<file path="config.mk">
export PLATFORM = asap7
export DESIGN_NAME = otsdaq_reg_sequencer
export DESIGN_NICKNAME = d
export VERILOG_FILES = /design/src/rtl/otsdaq_pkg.sv /design/src/rtl/reg_bus_watchdog.sv /design/src/rtl/otsdaq_reg_sequencer.sv
export SDC_FILE = /design/constraint.sdc
export NUM_CORES = 1
export LEC_CHECK = 0
export BUFFER_PORTS_ARGS = -buffer_cell BUFx2_ASAP7_75t_R
export CAP_MARGIN = 10
export CORE_MARGIN = 2
export CORE_UTILIZATION = 55
export CORNER = TC
export CTS_CLUSTER_DIAMETER = 8
export CTS_CLUSTER_SIZE = 30
export DETAILED_ROUTE_END_ITERATION = 6
export HOLD_SLACK_MARGIN = 5.0
export PLACE_DENSITY = 0.92
export SLEW_MARGIN = 20
export SYNTH_ARGS = -nofsm -noshare
export SYNTH_HDL_FRONTEND = slang
export SYNTH_SLANG_ARGS = --single-unit
</file>
<file path="constraint.sdc">
# times in ps, capacitances in fF
create_clock -name clk -period 630 [get_ports clk]
set_input_delay 126 -clock clk [delete_from_list [all_inputs] [get_ports clk]]
set_output_delay 126 -clock clk [all_outputs]
set_load 1 [all_outputs]
</file>
<file path="src/rtl/otsdaq_pkg.sv">
// Shared definitions for the otsdaq register sequencer: command flag bit positions,
// sequencer states and the read word substituted when a slave never answers.
package otsdaq_pkg;

    localparam int FLAG_WRITE = 0;
    localparam int FLAG_NOINC = 1;

    localparam logic [63:0] DEAD_WORD_DEFAULT = 64'hDEAD_DEAD_DEAD_DEAD;

    typedef enum logic [2:0] {
        IDLE,
        WR_DATA,
        WR_BUS,
        RD_BUS,
        RD_RSP
    } seq_state_t;

endpackage

</file>
<file path="src/rtl/reg_bus_watchdog.sv">
// Bus transaction watchdog: armed by start on the bus_req rise, disarmed by clear,
// expire is high in the TIMEOUT-th cycle of the transaction.
module reg_bus_watchdog #(
    parameter int TIMEOUT = 1023
) (
    input  logic clk,
    input  logic rstn,
    input  logic start,
    input  logic clear,
    output logic expire
);

    localparam int CNT_W = $clog2(TIMEOUT + 1);

    logic             run;
    logic [CNT_W-1:0] cnt;

    // cnt equals the number of cycles bus_req has already been high before this one
    assign expire = run && (cnt == CNT_W'(TIMEOUT - 1));

    always_ff @(posedge clk) begin
        if (!rstn) begin
            run <= 1'b0;
            cnt <= '0;
        end else if (start) begin
            run <= 1'b1;
            cnt <= '0;
        end else if (clear || expire) begin
            run <= 1'b0;
            cnt <= '0;
        end else if (run) begin
            cnt <= cnt + CNT_W'(1);
        end
    end

endmodule

</file>
<file path="src/rtl/otsdaq_reg_sequencer.sv">
// Sequences decoded otsdaq UDP commands onto the internal register bus, one bus
// transaction per 64-bit word, returning read words on the TX response stream.
module otsdaq_reg_sequencer
    import otsdaq_pkg::*;
#(
    parameter int                ADDR_W    = 36,
    parameter int                DATA_W    = 64,
    parameter int                TIMEOUT   = 1023,
    parameter logic [DATA_W-1:0] DEAD_WORD = DATA_W'(DEAD_WORD_DEFAULT)
) (
    input  logic              clk,
    input  logic              rstn,
    input  logic              cmd_valid,
    output logic              cmd_ready,
    input  logic [7:0]        cmd_flags,
    input  logic [7:0]        cmd_nwords,
    input  logic [ADDR_W-1:0] cmd_addr,
    input  logic              wr_valid,
    output logic              wr_ready,
    input  logic [DATA_W-1:0] wr_data,
    output logic              bus_req,
    output logic              bus_we,
    output logic [ADDR_W-1:0] bus_addr,
    output logic [DATA_W-1:0] bus_wdata,
    input  logic              bus_ack,
    input  logic [DATA_W-1:0] bus_rdata,
    output logic              rsp_valid,
    input  logic              rsp_ready,
    output logic [DATA_W-1:0] rsp_data,
    output logic              rsp_last,
    output logic              busy,
    output logic              err_timeout
);

    seq_state_t state, state_nx;

    logic       flag_noinc;
    logic [7:0] remaining;

    logic on_bus;
    logic ack_seen;
    logic timeout_hit;
    logic xfer_done;
    logic cmd_fire;
    logic wr_fire;
    logic rsp_fire;
    logic wd_start;
    logic wd_expire;
    logic unused_flags;

    assign unused_flags = ^cmd_flags[7:2];

    assign on_bus      = (state == WR_BUS) || (state == RD_BUS);
    assign ack_seen    = on_bus && bus_ack;
    // An ack landing in the expiry cycle completes the transaction normally.
    assign timeout_hit = on_bus && wd_expire && !bus_ack;
    assign xfer_done   = ack_seen || timeout_hit;
    assign cmd_fire    = cmd_valid && cmd_ready;
    assign wr_fire     = wr_valid && wr_ready;
    assign rsp_fire    = rsp_valid && rsp_ready;
    assign busy        = (state != IDLE);

    // Bus states never follow each other directly, so entering one is always a rise.
    assign wd_start = ((state_nx == WR_BUS) || (state_nx == RD_BUS)) && !on_bus;

    reg_bus_watchdog #(
        .TIMEOUT (TIMEOUT)
    ) u_watchdog (
        .clk    (clk),
        .rstn   (rstn),
        .start  (wd_start),
        .clear  (ack_seen),
        .expire (wd_expire)
    );

    always_comb begin
        state_nx  = state;
        cmd_ready = 1'b0;
        wr_ready  = 1'b0;
        bus_req   = 1'b0;
        bus_we    = 1'b0;
        rsp_valid = 1'b0;
        rsp_last  = 1'b0;
        case (state)
            IDLE: begin
                cmd_ready = rstn;
                if (cmd_valid && rstn && (cmd_nwords != 8'd0)) begin
                    state_nx = cmd_flags[FLAG_WRITE] ? WR_DATA : RD_BUS;
                end
            end
            WR_DATA: begin
                wr_ready = 1'b1;
                if (wr_valid) begin
                    state_nx = WR_BUS;
                end
            end
            WR_BUS: begin
                bus_req = 1'b1;
                bus_we  = 1'b1;
                if (xfer_done) begin
                    state_nx = (remaining == 8'd1) ? IDLE : WR_DATA;
                end
            end
            RD_BUS: begin
                bus_req = 1'b1;
                if (xfer_done) begin
                    state_nx = RD_RSP;
                end
            end
            RD_RSP: begin
                rsp_valid = 1'b1;
                rsp_last  = (remaining == 8'd1);
                if (rsp_ready) begin
                    state_nx = (remaining == 8'd1) ? IDLE : RD_BUS;
                end
            end
            default: begin
                state_nx = IDLE;
            end
        endcase
    end

    always_ff @(posedge clk) begin
        if (!rstn) begin
            state       <= IDLE;
            flag_noinc  <= 1'b0;
            remaining   <= 8'd0;
            bus_addr    <= '0;
            bus_wdata   <= '0;
            rsp_data    <= '0;
            err_timeout <= 1'b0;
        end else begin
            state       <= state_nx;
            err_timeout <= timeout_hit;

            if (cmd_fire) begin
                flag_noinc <= cmd_flags[FLAG_NOINC];
                remaining  <= cmd_nwords;
                bus_addr   <= cmd_addr;
            end

            if (wr_fire) begin
                bus_wdata <= wr_data;
            end

            if (state == RD_BUS) begin
                if (ack_seen) begin
                    rsp_data <= bus_rdata;
                end else if (timeout_hit) begin
                    rsp_data <= DEAD_WORD;
                end
            end

            // Address moves only after bus_req has been released for this word.
            if (xfer_done && !flag_noinc) begin
                bus_addr <= bus_addr + ADDR_W'(1);
            end

            if (((state == WR_BUS) && xfer_done) || rsp_fire) begin
                remaining <= remaining - 8'd1;
            end
        end
    end

endmodule

</file>
==> summary.txt, run 1 <==
Detailed routing
  – Post-detailed-route wirelength per cell: 2.400 microns
  – Count of vias placed by the detailed router: 10490
  – Detailed-routing iteration count for the pre-antenna-repair pass: 4
  – Wire length reported by the detailed router: 3.485 mm
  – Via-per-instance ratio: 7.221
  – Routed wire length on M3: 1.464 mm
  – M2 Routed Length: 1.159 mm
  – Number of design rule violations left after detail routing: 0
  – Detail Route Antenna Nets: 0
  – Iteration-0 DRC Markers: 427
  – WL M4: 619 microns

GRT
  – Total congestion overflow: 0
  – First-pass GRT wire length: 5.187 mm
  – Pin count of the biggest net entering global routing: 125
  – Vias in the first global route: 9563
  – Combined global-route utilization of all metal layers: 0.1083

Clock tree
  – H-Tree Level Count: 4
  – Setup repair bufs after CTS: 0
  – Number of buffers created by CTS: 17
  – CTS tree: done
  – Total clock sinks: 188
  – Clock root buffer: BUFx4
  – Number of hold buffers added after cts: 0
  – Clock latency at the later pin of the worst-skew pair: 87 ps
  – Post-CTS Resized: 0
  – Maximum count of clock buffers along a single path: 2
  – Clock-pin slew of the registers on the worst-case setup and hold paths: 20 ps

Setup path
  – Endpoint type of the worst setup path: primary output
  – Worst setup path class: reg -> out
  – Required @ worst endpoint: 504 ps
  – Critical path fanouts, max: 14
  – Critical Path Start Type: register
  – CP arrival: 299 ps

Timing
  – Final min period: 425.2 ps
  – Endpoints failing setup: 0
  – Accumulated negative setup slack: 0 ps
  – FMAX: 2352 MHz
  – Worst slew margin relative to its limit: 0.2221
  – Setup repair after global routing missed its margin: false
  – WHS: 59.58 ps
  – Fin. Hold Viols: 0
  – Skew final: 7.554 ps
  – Final critical-path share of the clock period: 0.6749
  – Tightest Pin Transition: 248.9 ps
  – Pins Over Slew Limit: 0

Die
  – Total Die Area: 370.3 sq um
  – Core Area: 225.3 sq um
  – Count of boundary I/O pins: 358
  – Starting density of the core: 0.5673
  – Die Span Y: 19.24 microns
  – Width of the die: 19.24 microns
  – Placement Rows: 55

Power
  – Leakage power figure: 151.7 nW
  – Post-layout power: 0.8047 mW
  – Highest ir drop seen on vdd: 2.172 mV
  – Cell area power density: 5077 nW/um^2

Run status
  – Run status: finished, final reports clean

Synthesis
  – Number of distinct library cell variants in the gate-level netlist after synthesis: 32
  – Area fraction in compound gates after synthesis: 0.2390
  – Post-synthesis instance total: 1024
  – Cell taking the most area after synthesis: DFFHQNx1
  – Number of register bits inferred by synthesis: 188
  – Synthesized-area fraction occupied by xor and xnor cells: 0.007528
  – Post-synthesis area per instance: 0.1248 sq um
  – Cell types occupying the most area after synthesis: DFFHQNx1 (43%), OA211x2 (12%), NAND2x1 (9.1%)
  – Portion of synthesized cell area occupied by the leading cell type: 0.4289
  – Area of the mapped netlist: 127.8 sq um
  – Synthesized-area fraction occupied by adder cells: 0
  – Simple-gate share of the synthesized area: 0.2150
  – Synthesized netlist net count: 1210
  – Dominant combinational cell family by area after synthesis: compound AO/OA/AOI/OAI gates
  – Fraction of the yosys area taken by sequential cells: 0.4289
  – Synthesis Warnings: 1

Place
  – Count of input and output buffers: 351
  – Area post-placement: 151.7 sq um
  – RD Place Congestion: 0.5667
  – Post-DP HPWL: 2.691 mm

Layout
  – Number of nets in the layout: 1515
  – Number of filler instances in the final layout: 1062
  – Ant. Diodes: 0
  – Finished layout cell area: 158.5 sq um
  – Most common cell after layout, fill and taps aside: BUFx2
  – P&R area growth vs syn: 24.00%
  – Layout cell share with drive strength beyond 1: 0.4523
  – Share of the core filled with cells in the final layout: 0.7034
  – Commonest cells after routing, fill and taps aside: BUFx2 (351), INVx1 (194), DFFHQNx1 (188)

Flow run
  – Number of max-capacitance violations reported: 0

Hold path
  – Classification of the worst-slack hold path: in -> reg
-- power by group --
group          internal (mW)  total, mW  switching (mW)
sequential             0.376      0.392          0.0155
clock                  0.133      0.293           0.161
combinational         0.0647      0.120          0.0551
total                  0.573      0.805           0.231
-- path summary, 6_finish.rpt --
check	cells after the start	to	startpoint	slack (ps)
setup / recovery	2	cmd_ready	state[1]	205
hold / removal	3	bus_addr[16]	cmd_addr[16]	60
setup reg to reg	6	rsp_data[8]	u_watchdog.run	225
hold reg to reg	2	rsp_data[8]	rsp_data[8]	63
-- metrics by stage --
| stage | instances | worst slack [ps] |
|---|---|---|
| after detailed placement | 1418 | 192.4 |
| after CTS | 1450 | 204.9 |
| after global routing | 1452 | 192.3 |
| final | 1452 | 204.8 |
| after global placement | 1418 | 195.6 |
| after floorplan | 1024 | 290.5 |
-- cells in the mapped netlist --
master and number:
INVx1 194, DFFHQNx1 188, NAND2x1 133, OA211x2 129, BUFx2 63, AO32x1 40
OR4x1 32, OA21x2 31, AND2x2 29, AND3x1 25, OR3x1 23, AO21x1 21
OR2x2 18, NOR2x1 16, OAI21x1 13, BUFx3 9, OR5x1 9, OAI22x1 8
AO22x1 7, AND4x1 5, AOI21x1 5, AOI211x1 4, NOR3x1 4, AND5x1 3
AO221x1 3, XNOR2x2 3, XOR2x2 3, NAND3x1 2, AOI22x1 1, BUFx6f 1
OA31x2 1, OA33x2 1
-- worst max-delay path, stage by stage (launching register included) --
cell and delay, ps:
DFFHQNx1 97, AND4x1 76, BUFx2 35
-- state kept, by name (all words and copies together), names as in the netlist --
name,cells
bus_wdata,64
u_watchdog.cnt,10
rsp_data,64
err_timeout,1
u_watchdog.run,1
flag_noinc,1
remaining,8
state,3
bus_addr,36
-- cell type report --
cell class              instances  area (sq um)  area share
multi-input cells             569         59.01      0.3723
flip-flops and latches        188         54.82      0.3459
repair buffers                359         26.83      0.1693
inverters                     194         8.486     0.05354
clock buffers                  18         3.441     0.02171
well taps                     110         3.208     0.02024
clock inverters                14         2.712     0.01711
-- per-layer routing --
| layer | part of all wire | vias to the layer above | track usage |
|---|---|---|---|
| M6 | 0 | 2 | 0 |
| M2 | 0.33 | 5380 | 0.2280 |
| M7 | 0 | - | 0 |
| M5 | 0.069 | 2 | 0.04339 |
| M1 | - | 4093 | - |
| M3 | 0.42 | 832 | 0.1940 |
| M4 | 0.18 | 176 | 0.07122 |
-- kinds of logic (layout without fill, tap and decap cells) --
group,Yosys count,count (layout)
XOR/XNOR,6,6
flip-flops,188,188
AND/OR/NAND/NOR,299,299
buffers and inverters,267,585
AO/OA/AOI/OAI,264,264
Note: power is estimated with default switching activity, not from simulation.
==> inputs of run 2 (changes only) <==
--- a/config.mk
+++ b/config.mk
@@ -5,16 +5,17 @@
 export SDC_FILE = /design/constraint.sdc
 export NUM_CORES = 1
 export LEC_CHECK = 0
+export ABC_AREA = 1
 export BUFFER_PORTS_ARGS = -buffer_cell BUFx2_ASAP7_75t_R
 export CAP_MARGIN = 10
 export CORE_MARGIN = 2
-export CORE_UTILIZATION = 55
+export CORE_UTILIZATION = 53
 export CORNER = TC
 export CTS_CLUSTER_DIAMETER = 8
 export CTS_CLUSTER_SIZE = 30
 export DETAILED_ROUTE_END_ITERATION = 6
 export HOLD_SLACK_MARGIN = 5.0
-export PLACE_DENSITY = 0.92
+export PLACE_DENSITY = 0.88
 export SLEW_MARGIN = 20
 export SYNTH_ARGS = -nofsm -noshare
 export SYNTH_HDL_FRONTEND = slang
==> constraint.sdc (replaced) <==
# times in ps, capacitances in fF
create_clock -name clk -period 420 [get_ports clk]
set_input_delay 84 -clock clk [delete_from_list [all_inputs] [get_ports clk]]
set_output_delay 84 -clock clk [all_outputs]
set_load 1 [all_outputs]
==> summary.txt, run 2 <==
GRT
  – Vias in the first global route: 10290 (+7.5%)
  – Pin count of the biggest net entering global routing: 109 (-13%)
  – Total congestion overflow: 0 (unchanged)
  – First-pass GRT wire length: 5.560 mm (+7.2%)
  – Combined global-route utilization of all metal layers: 0.1038 (-0.004542)

Layout
  – Most common cell after layout, fill and taps aside: BUFx2
  – Finished layout cell area: 175.4 sq um (+11%)
  – Number of nets in the layout: 1665 (+9.9%)
  – Number of filler instances in the final layout: 1340 (+26%)
  – Layout cell share with drive strength beyond 1: 0.4605 (+0.008146)
  – P&R area growth vs syn: 22.45%
  – Top Registers: bus_wdata (64), rsp_data (64), bus_addr (36)
  – Commonest cells after routing, fill and taps aside: BUFx2 (351), OA21x2 (224), INVx1 (212)
  – Ant. Diodes: 0 (unchanged)

Setup path
  – Slowest Stage Delay on Critical Path: 65 ps (-33 ps)
  – Endpoint type of the worst setup path: primary output
  – Largest delay share family, worst path: simple AND/OR/NAND/NOR gates
  – Number of cells on the worst reg-to-reg path: 9 (+3)
  – CP cell instances: INVx1 > OR4x1 > INVx1 > AND3x1 > BUFx2
  – Cell occurring most often along the worst timing path: INVx1
  – Cell with the largest stage delay on the worst path: DFFHQNx1
  – Critical path fanouts, max: 3 (-11)
  – Required @ worst endpoint: 336 ps (-168 ps)
  – Buf+Inv Stages, Crit Path: 3 (+2)
  – Number of gates on the worst path with buffers counted: 5 (+3)
  – Critical Path Start Type: register
  – Worst setup path class: reg -> out
  – CP arrival: 284 ps (-15 ps)

Timing
  – FMAX: 2716 MHz
  – Endpoints failing setup: 0 (unchanged)
  – Skew final: 8.389 ps (+0.8352 ps)
  – Tightest Pin Transition: 278.9 ps (+29.94 ps)
  – Pins Over Slew Limit: 0 (unchanged)
  – Final critical-path share of the clock period: 0.8768
  – Setup repair after global routing missed its margin: false
  – Final critical-path setup slack: 51.74 ps (-153.1 ps)
  – Worst slew margin relative to its limit: 0.1285 (-0.09357)
  – Accumulated negative setup slack: 0 ps (unchanged)
  – Final min period: 368.3 ps
  – Fin. Hold Viols: 0 (unchanged)
  – WHS: 15.66 ps (-43.92 ps)

Place
  – RD Place Congestion: 0.5561 (-1.9%)
  – Area post-placement: 168.5 sq um (+11%)
  – Count of input and output buffers: 351 (unchanged)
  – Post-DP HPWL: 2.939 mm (+9.2%)
  – Pre-CTS setup slack: 78.05 ps (-114.4 ps)

Synthesis
  – Leading cell type by number of instances after synthesis: OA21x2
  – Area fraction in compound gates after synthesis: 0.2886 (+0.04964)
  – Post-synthesis instance total: 1163 (+14%)
  – Post-synthesis area per instance: 0.1231 sq um (-1.3%)
  – Area of the mapped netlist: 143.2 sq um (+12%)
  – Most numerous cell types in the synthesized netlist: OA21x2 (224), INVx1 (214), DFFHQNx1 (188), NOR2x1 (84), NAND2x1 (67)
  – Synthesized-area fraction occupied by xor and xnor cells: 0.02912 (+0.02159)
  – Fraction of the yosys area taken by sequential cells: 0.3828 (-0.04611)
  – Fraction of synthesis flops using an asynchronous set or reset pin: 0 (unchanged)
  – Synthesis Warnings: 1 (unchanged)
  – Cell types occupying the most area after synthesis: DFFHQNx1 (38%), OA21x2 (16%), INVx1 (6.5%)
  – Dominant combinational cell family by area after synthesis: compound AO/OA/AOI/OAI gates
  – Number of register bits inferred by synthesis: 188 (unchanged)
  – Number of distinct library cell variants in the gate-level netlist after synthesis: 34 (+6.3%)
  – Synthesized-area fraction occupied by adder cells: 0 (unchanged)
  – Simple-gate share of the synthesized area: 0.1933 (-0.02169)
  – Portion of synthesized cell area occupied by the leading cell type: 0.3828 (-0.04611)
  – Synthesized netlist net count: 1349 (+11%)
  – Flip-flop cell with the highest count after synthesis: DFFHQNx1
  – Cell taking the most area after synthesis: DFFHQNx1

Detailed routing
  – Count of vias placed by the detailed router: 11140 (+6.2%)
  – M2 Routed Length: 1.272 mm (+9.7%)
  – Detail Route Antenna Nets: 0 (unchanged)
  – Detailed-routing iteration count for the pre-antenna-repair pass: 4 (unchanged)
  – WL M4: 620 microns (+0.16%)
  – Number of design rule violations left after detail routing: 0 (unchanged)
  – Iteration-0 DRC Markers: 287 (-33%)
  – Via-per-instance ratio: 6.909 (-4.3%)
  – Wire length reported by the detailed router: 3.707 mm (+6.4%)
  – Post-detailed-route wirelength per cell: 2.300 microns (-4.2%)
  – Routed wire length on M3: 1.559 mm (+6.5%)

Die
  – Width of the die: 20.44 microns (+6.2%)
  – Placement Rows: 60 (+9.1%)
  – Die Span Y: 20.44 microns (+6.2%)
  – Starting density of the core: 0.5403 (-0.02694)
  – Core Area: 265.1 sq um (+18%)
  – Count of boundary I/O pins: 358 (unchanged)
  – Total Die Area: 417.7 sq um (+13%)

Clock tree
  – Total clock sinks: 188 (unchanged)
  – CTS tree: done
  – H-Tree Level Count: 4 (unchanged)
  – Post-CTS Resized: 0 (unchanged)
  – Number of hold buffers added after cts: 0 (unchanged)
  – Clock latency at the later pin of the worst-skew pair: 89 ps (+2 ps)
  – Clock-pin slew of the registers on the worst-case setup and hold paths: 21 ps (about the same)
  – Number of buffers created by CTS: 17 (unchanged)
  – Setup repair bufs after CTS: 0 (unchanged)
  – Maximum count of clock buffers along a single path: 2 (unchanged)
  – Clock root buffer: BUFx4

Run status
  – Run status: finished, final reports clean

Flow run
  – Number of max-capacitance violations reported: 0 (unchanged)

Hold path
  – Cells on Worst Hold Path: 3 (unchanged)
  – Classification of the worst-slack hold path: in -> reg

Power
  – Highest ir drop seen on vdd: 4.382 mV (+100%)
  – Cell area power density: 6993 nW/um^2 (+38%)
  – Leakage power figure: 171.2 nW (+13%)
run 2: changes by cell type after synthesis, moves of 28 or more:
cell,before,now
OA211x2,129,0
NOR2x1,16,84
AOI21x1,5,57
NAND2x1,133,67
AO32x1,40,0
OA21x2,31,224
OAI21x1,13,41
OR4x1,32,4
run 2: logic make-up (layout without fill, tap and decap cells):
group / after synthesis / after routing
DFF: 188 / 188
buffers and inverters: 289 / 618
AOI/OAI and AO/OA: 383 / 383
xor gates and xnor gates: 26 / 26
and+or+nand+nor: 277 / 277
run 2: worst min-delay path, cell delays in order:
cell	delay, ps
BUFx2	16
AOI22x1	10
NOR2x1	9
run 2: area by class of cell:
cell class	instances	area, sq um	share of cell area
clock buffers	18	3.441	0.01962
clock inverters	14	3.441	0.01962
inverters	220	9.769	0.05570
multi-input cells	686	73.19	0.4174
flip-flops and latches	188	54.82	0.3126
well taps	120	3.499	0.01995
repair buffers	366	27.21	0.1551
run 2: worst paths after layout:
| kind | from | end | slack, ps |
|---|---|---|---|
| worst max-delay path | remaining[5] | rsp_last | 52 |
| worst min-delay path | bus_rdata[4] | rsp_data[4] | 16 |
| worst max register to register | u_watchdog.run | bus_addr[4] | 53 |
| worst min register to register | rsp_data[8] | rsp_data[8] | 65 |
run 2: metrics by stage:
stage                 util  power, mW  instances
finish              0.6616      1.226       1612
global route        0.6616      1.255       1612
CTS                 0.6616      1.230       1612
detailed placement  0.6356     0.8046       1580
global placement    0.6356     0.8020       1580
floorplan                -     0.7402       1163
run 2: layer usage:
layer	part of all wire	track usage	vias up
M2	0.34	0.2248	5838
M4	0.17	0.06272	181
M5	0.069	0.03951	0
M1	-	-	4363
M3	0.42	0.1866	756
M7	0	0	-
M6	0	0	0
run 2: power breakdown:
| group | total, mW | internal (mW) | switching [mW] | leakage [nW] |
|---|---|---|---|---|
| combinational | 0.206 | 0.104 | 0.102 | 122 |
| clock | 0.442 | 0.198 | 0.244 | 7.69 |
| sequential | 0.578 | 0.561 | 0.0174 | 41.5 |
==> inputs of run 3 (changes only) <==
--- a/config.mk
+++ b/config.mk
@@ -15,6 +15,7 @@
 export CTS_CLUSTER_SIZE = 30
 export DETAILED_ROUTE_END_ITERATION = 6
 export HOLD_SLACK_MARGIN = 5.0
+export MAX_ROUTING_LAYER = M5
 export PLACE_DENSITY = 0.88
 export SLEW_MARGIN = 20
 export SYNTH_ARGS = -nofsm -noshare
==> summary.txt, run 3 (synthesized netlist as in run 2, its figures left out) <==
Run status
  – Run status: finished, final reports clean

Clock tree
  – Clock root buffer: BUFx4
  – CTS tree: done
  – Number of buffers created by CTS: 17 (unchanged)
  – Clock-pin slew of the registers on the worst-case setup and hold paths: 21 ps (about the same)
  – Number of hold buffers added after cts: 0 (unchanged)
  – Clock latency at the later pin of the worst-skew pair: 88 ps (about the same)
  – Post-CTS Resized: 0 (unchanged)
  – H-Tree Level Count: 4 (unchanged)
  – Total clock sinks: 188 (unchanged)
  – Setup repair bufs after CTS: 0 (unchanged)
  – Maximum count of clock buffers along a single path: 2 (unchanged)

GRT
  – Combined global-route utilization of all metal layers: 0.1357 (+0.03192)
  – Pin count of the biggest net entering global routing: 109 (unchanged)
  – Total congestion overflow: 0 (unchanged)
  – First-pass GRT wire length: 5.577 mm (+0.31%)
  – Vias in the first global route: 10360 (+0.70%)

Layout
  – Layout cell share with drive strength beyond 1: 0.4605 (unchanged)
  – Number of filler instances in the final layout: 1345 (+0.37%)
  – P&R area growth vs syn: 22.92%
  – Top Registers: bus_wdata (64), rsp_data (64), bus_addr (36)
  – Most common cell after layout, fill and taps aside: BUFx2
  – Number of nets in the layout: 1665 (unchanged)
  – Ant. Diodes: 0 (unchanged)
  – Commonest cells after routing, fill and taps aside: BUFx2 (350), OA21x2 (224), INVx1 (212)

Power
  – Clock group share of total power: 0.370 (+0.009)
  – NetSw: 0.3755 mW (+3.4%)
  – Share of total power consumed by net switching: 0.3016 (+0.005534)
  – Internal power: 0.8695 mW (+0.75%)
  – Cell area power density: 7074 nW/um^2 (+1.2%)
  – Portion of total power attributed to combinational logic: 0.166 (-0.002)
  – Leakage power figure: 171.8 nW (+0.37%)
  – Highest ir drop seen on vdd: 3.457 mV (-21%)
  – Portion of total power attributed to sequential cells: 0.464 (-0.008)

Timing
  – Final critical-path share of the clock period: 0.8648 (-0.01202)
  – Setup repair after global routing missed its margin: false
  – Final min period: 363.2 ps (-5.047 ps)
  – Endpoints failing setup: 0 (unchanged)
  – Pins Over Slew Limit: 0 (unchanged)
  – Skew final: 7.893 ps (-0.4966 ps)
  – FMAX: 2753 MHz (+1.4%)
  – Final critical-path setup slack: 56.79 ps (+5.047 ps)
  – Fin. Hold Viols: 0 (unchanged)
  – Tightest Pin Transition: 237.6 ps (-41.27 ps)
  – Accumulated negative setup slack: 0 ps (unchanged)
  – Worst slew margin relative to its limit: 0.2575 (+0.1290)

Setup path
  – Endpoint type of the worst setup path: primary output
  – Required @ worst endpoint: 336 ps (about the same)
  – CP arrival: 279 ps (-5 ps)
  – Worst setup path class: reg -> out
  – Critical Path Start Type: register
  – Critical path fanouts, max: 5 (+2)

Die
  – Total Die Area: 417.7 sq um (unchanged)
  – Placement Rows: 60 (unchanged)
  – Core Area: 265.1 sq um (unchanged)
  – Starting density of the core: 0.5403 (unchanged)
  – Count of boundary I/O pins: 358 (unchanged)
  – Width of the die: 20.44 microns (unchanged)
  – Die Span Y: 20.44 microns (unchanged)

Place
  – Pre-CTS setup slack: 78.78 ps (+0.7356 ps)
  – RD Place Congestion: 0.6160 (+11%)
  – Count of input and output buffers: 351 (unchanged)
  – Post-DP HPWL: 2.933 mm (-0.22%)

Detailed routing
  – Via-per-instance ratio: 6.902 (-0.11%)
  – Count of vias placed by the detailed router: 11130 (-0.11%)
  – Number of design rule violations left after detail routing: 0 (unchanged)
  – M2 Routed Length: 1.327 mm (+4.3%)
  – Detailed-routing iteration count for the pre-antenna-repair pass: 4 (unchanged)
  – Post-detailed-route wirelength per cell: 2.310 microns (+0.43%)
  – Detail Route Antenna Nets: 0 (unchanged)
  – Iteration-0 DRC Markers: 226 (-21%)
  – Routed wire length on M3: 1.566 mm (+0.45%)
  – Wire length reported by the detailed router: 3.723 mm (+0.43%)
  – WL M4: 574 microns (-7.4%)

Hold path
  – Classification of the worst-slack hold path: in -> reg

Flow run
  – Number of max-capacitance violations reported: 0 (unchanged)
run 3: final timing paths:
path	from	endpoint	cells after the start	slack [ps]
worst max-delay path	state[2]	rsp_last	4	57
worst min-delay path	bus_rdata[40]	rsp_data[40]	3	16
worst max register to register	u_watchdog.run	bus_addr[19]	8	80
worst min register to register	rsp_data[20]	rsp_data[20]	3	64
run 3: per-stage QoR:
| step | utilization | instance area (sq um) | power [mW] | cells | hold WS, ps |
|---|---|---|---|---|---|
| global placement | 0.6359 | 168.5 | 0.8022 | 1580 | 63.90 |
| detailed placement | 0.6359 | 168.5 | 0.8050 | 1580 | 64.49 |
| finish | 0.6641 | 176.0 | 1.245 | 1612 | 16.34 |
| CTS | 0.6641 | 176.0 | 1.250 | 1612 | 14.26 |
| global route | 0.6641 | 176.0 | 1.275 | 1612 | 11.93 |
| floorplan | - | 143.2 | 0.7402 | 1163 | 66.23 |
run 3: power by group through the flow:
stage / Clock, mW / Sequential [mW] / Combinational (mW)
global route: 0.480 / 0.579 / 0.216
CTS: 0.465 / 0.578 / 0.207
global placement: 0 / 0.599 / 0.203
detailed placement: 0 / 0.599 / 0.206
finish: 0.461 / 0.578 / 0.206
floorplan: 0 / 0.597 / 0.144
run 3: layer usage:
| layer | share of wire | track usage | up-vias |
|---|---|---|---|
| M1 | - | - | 4364 |
| M2 | 0.36 | 0.2354 | 5764 |
| M3 | 0.42 | 0.1885 | 818 |
| M4 | 0.15 | 0.04887 | 180 |
| M5 | 0.068 | 0.04134 | 0 |
| M6 | 0 | - | 0 |
| M7 | 0 | - | - |
run 3: area by class of cell:
class                   instances  area (sq um)  area share
clock buffers                  18         3.485     0.01979
clock inverters                14         4.010     0.02278
inverters                     220         9.769     0.05549
multi-input cells             686         73.19      0.4158
flip-flops and latches        188         54.82      0.3114
well taps                     120         3.499     0.01988
repair buffers                366         27.26      0.1549
run 3: critical path, stage by stage (launching register included):
cell and delay, ps:
DFFHQNx1 66, INVx1 30, AND3x1 43, AND3x1 32, BUFx2 21
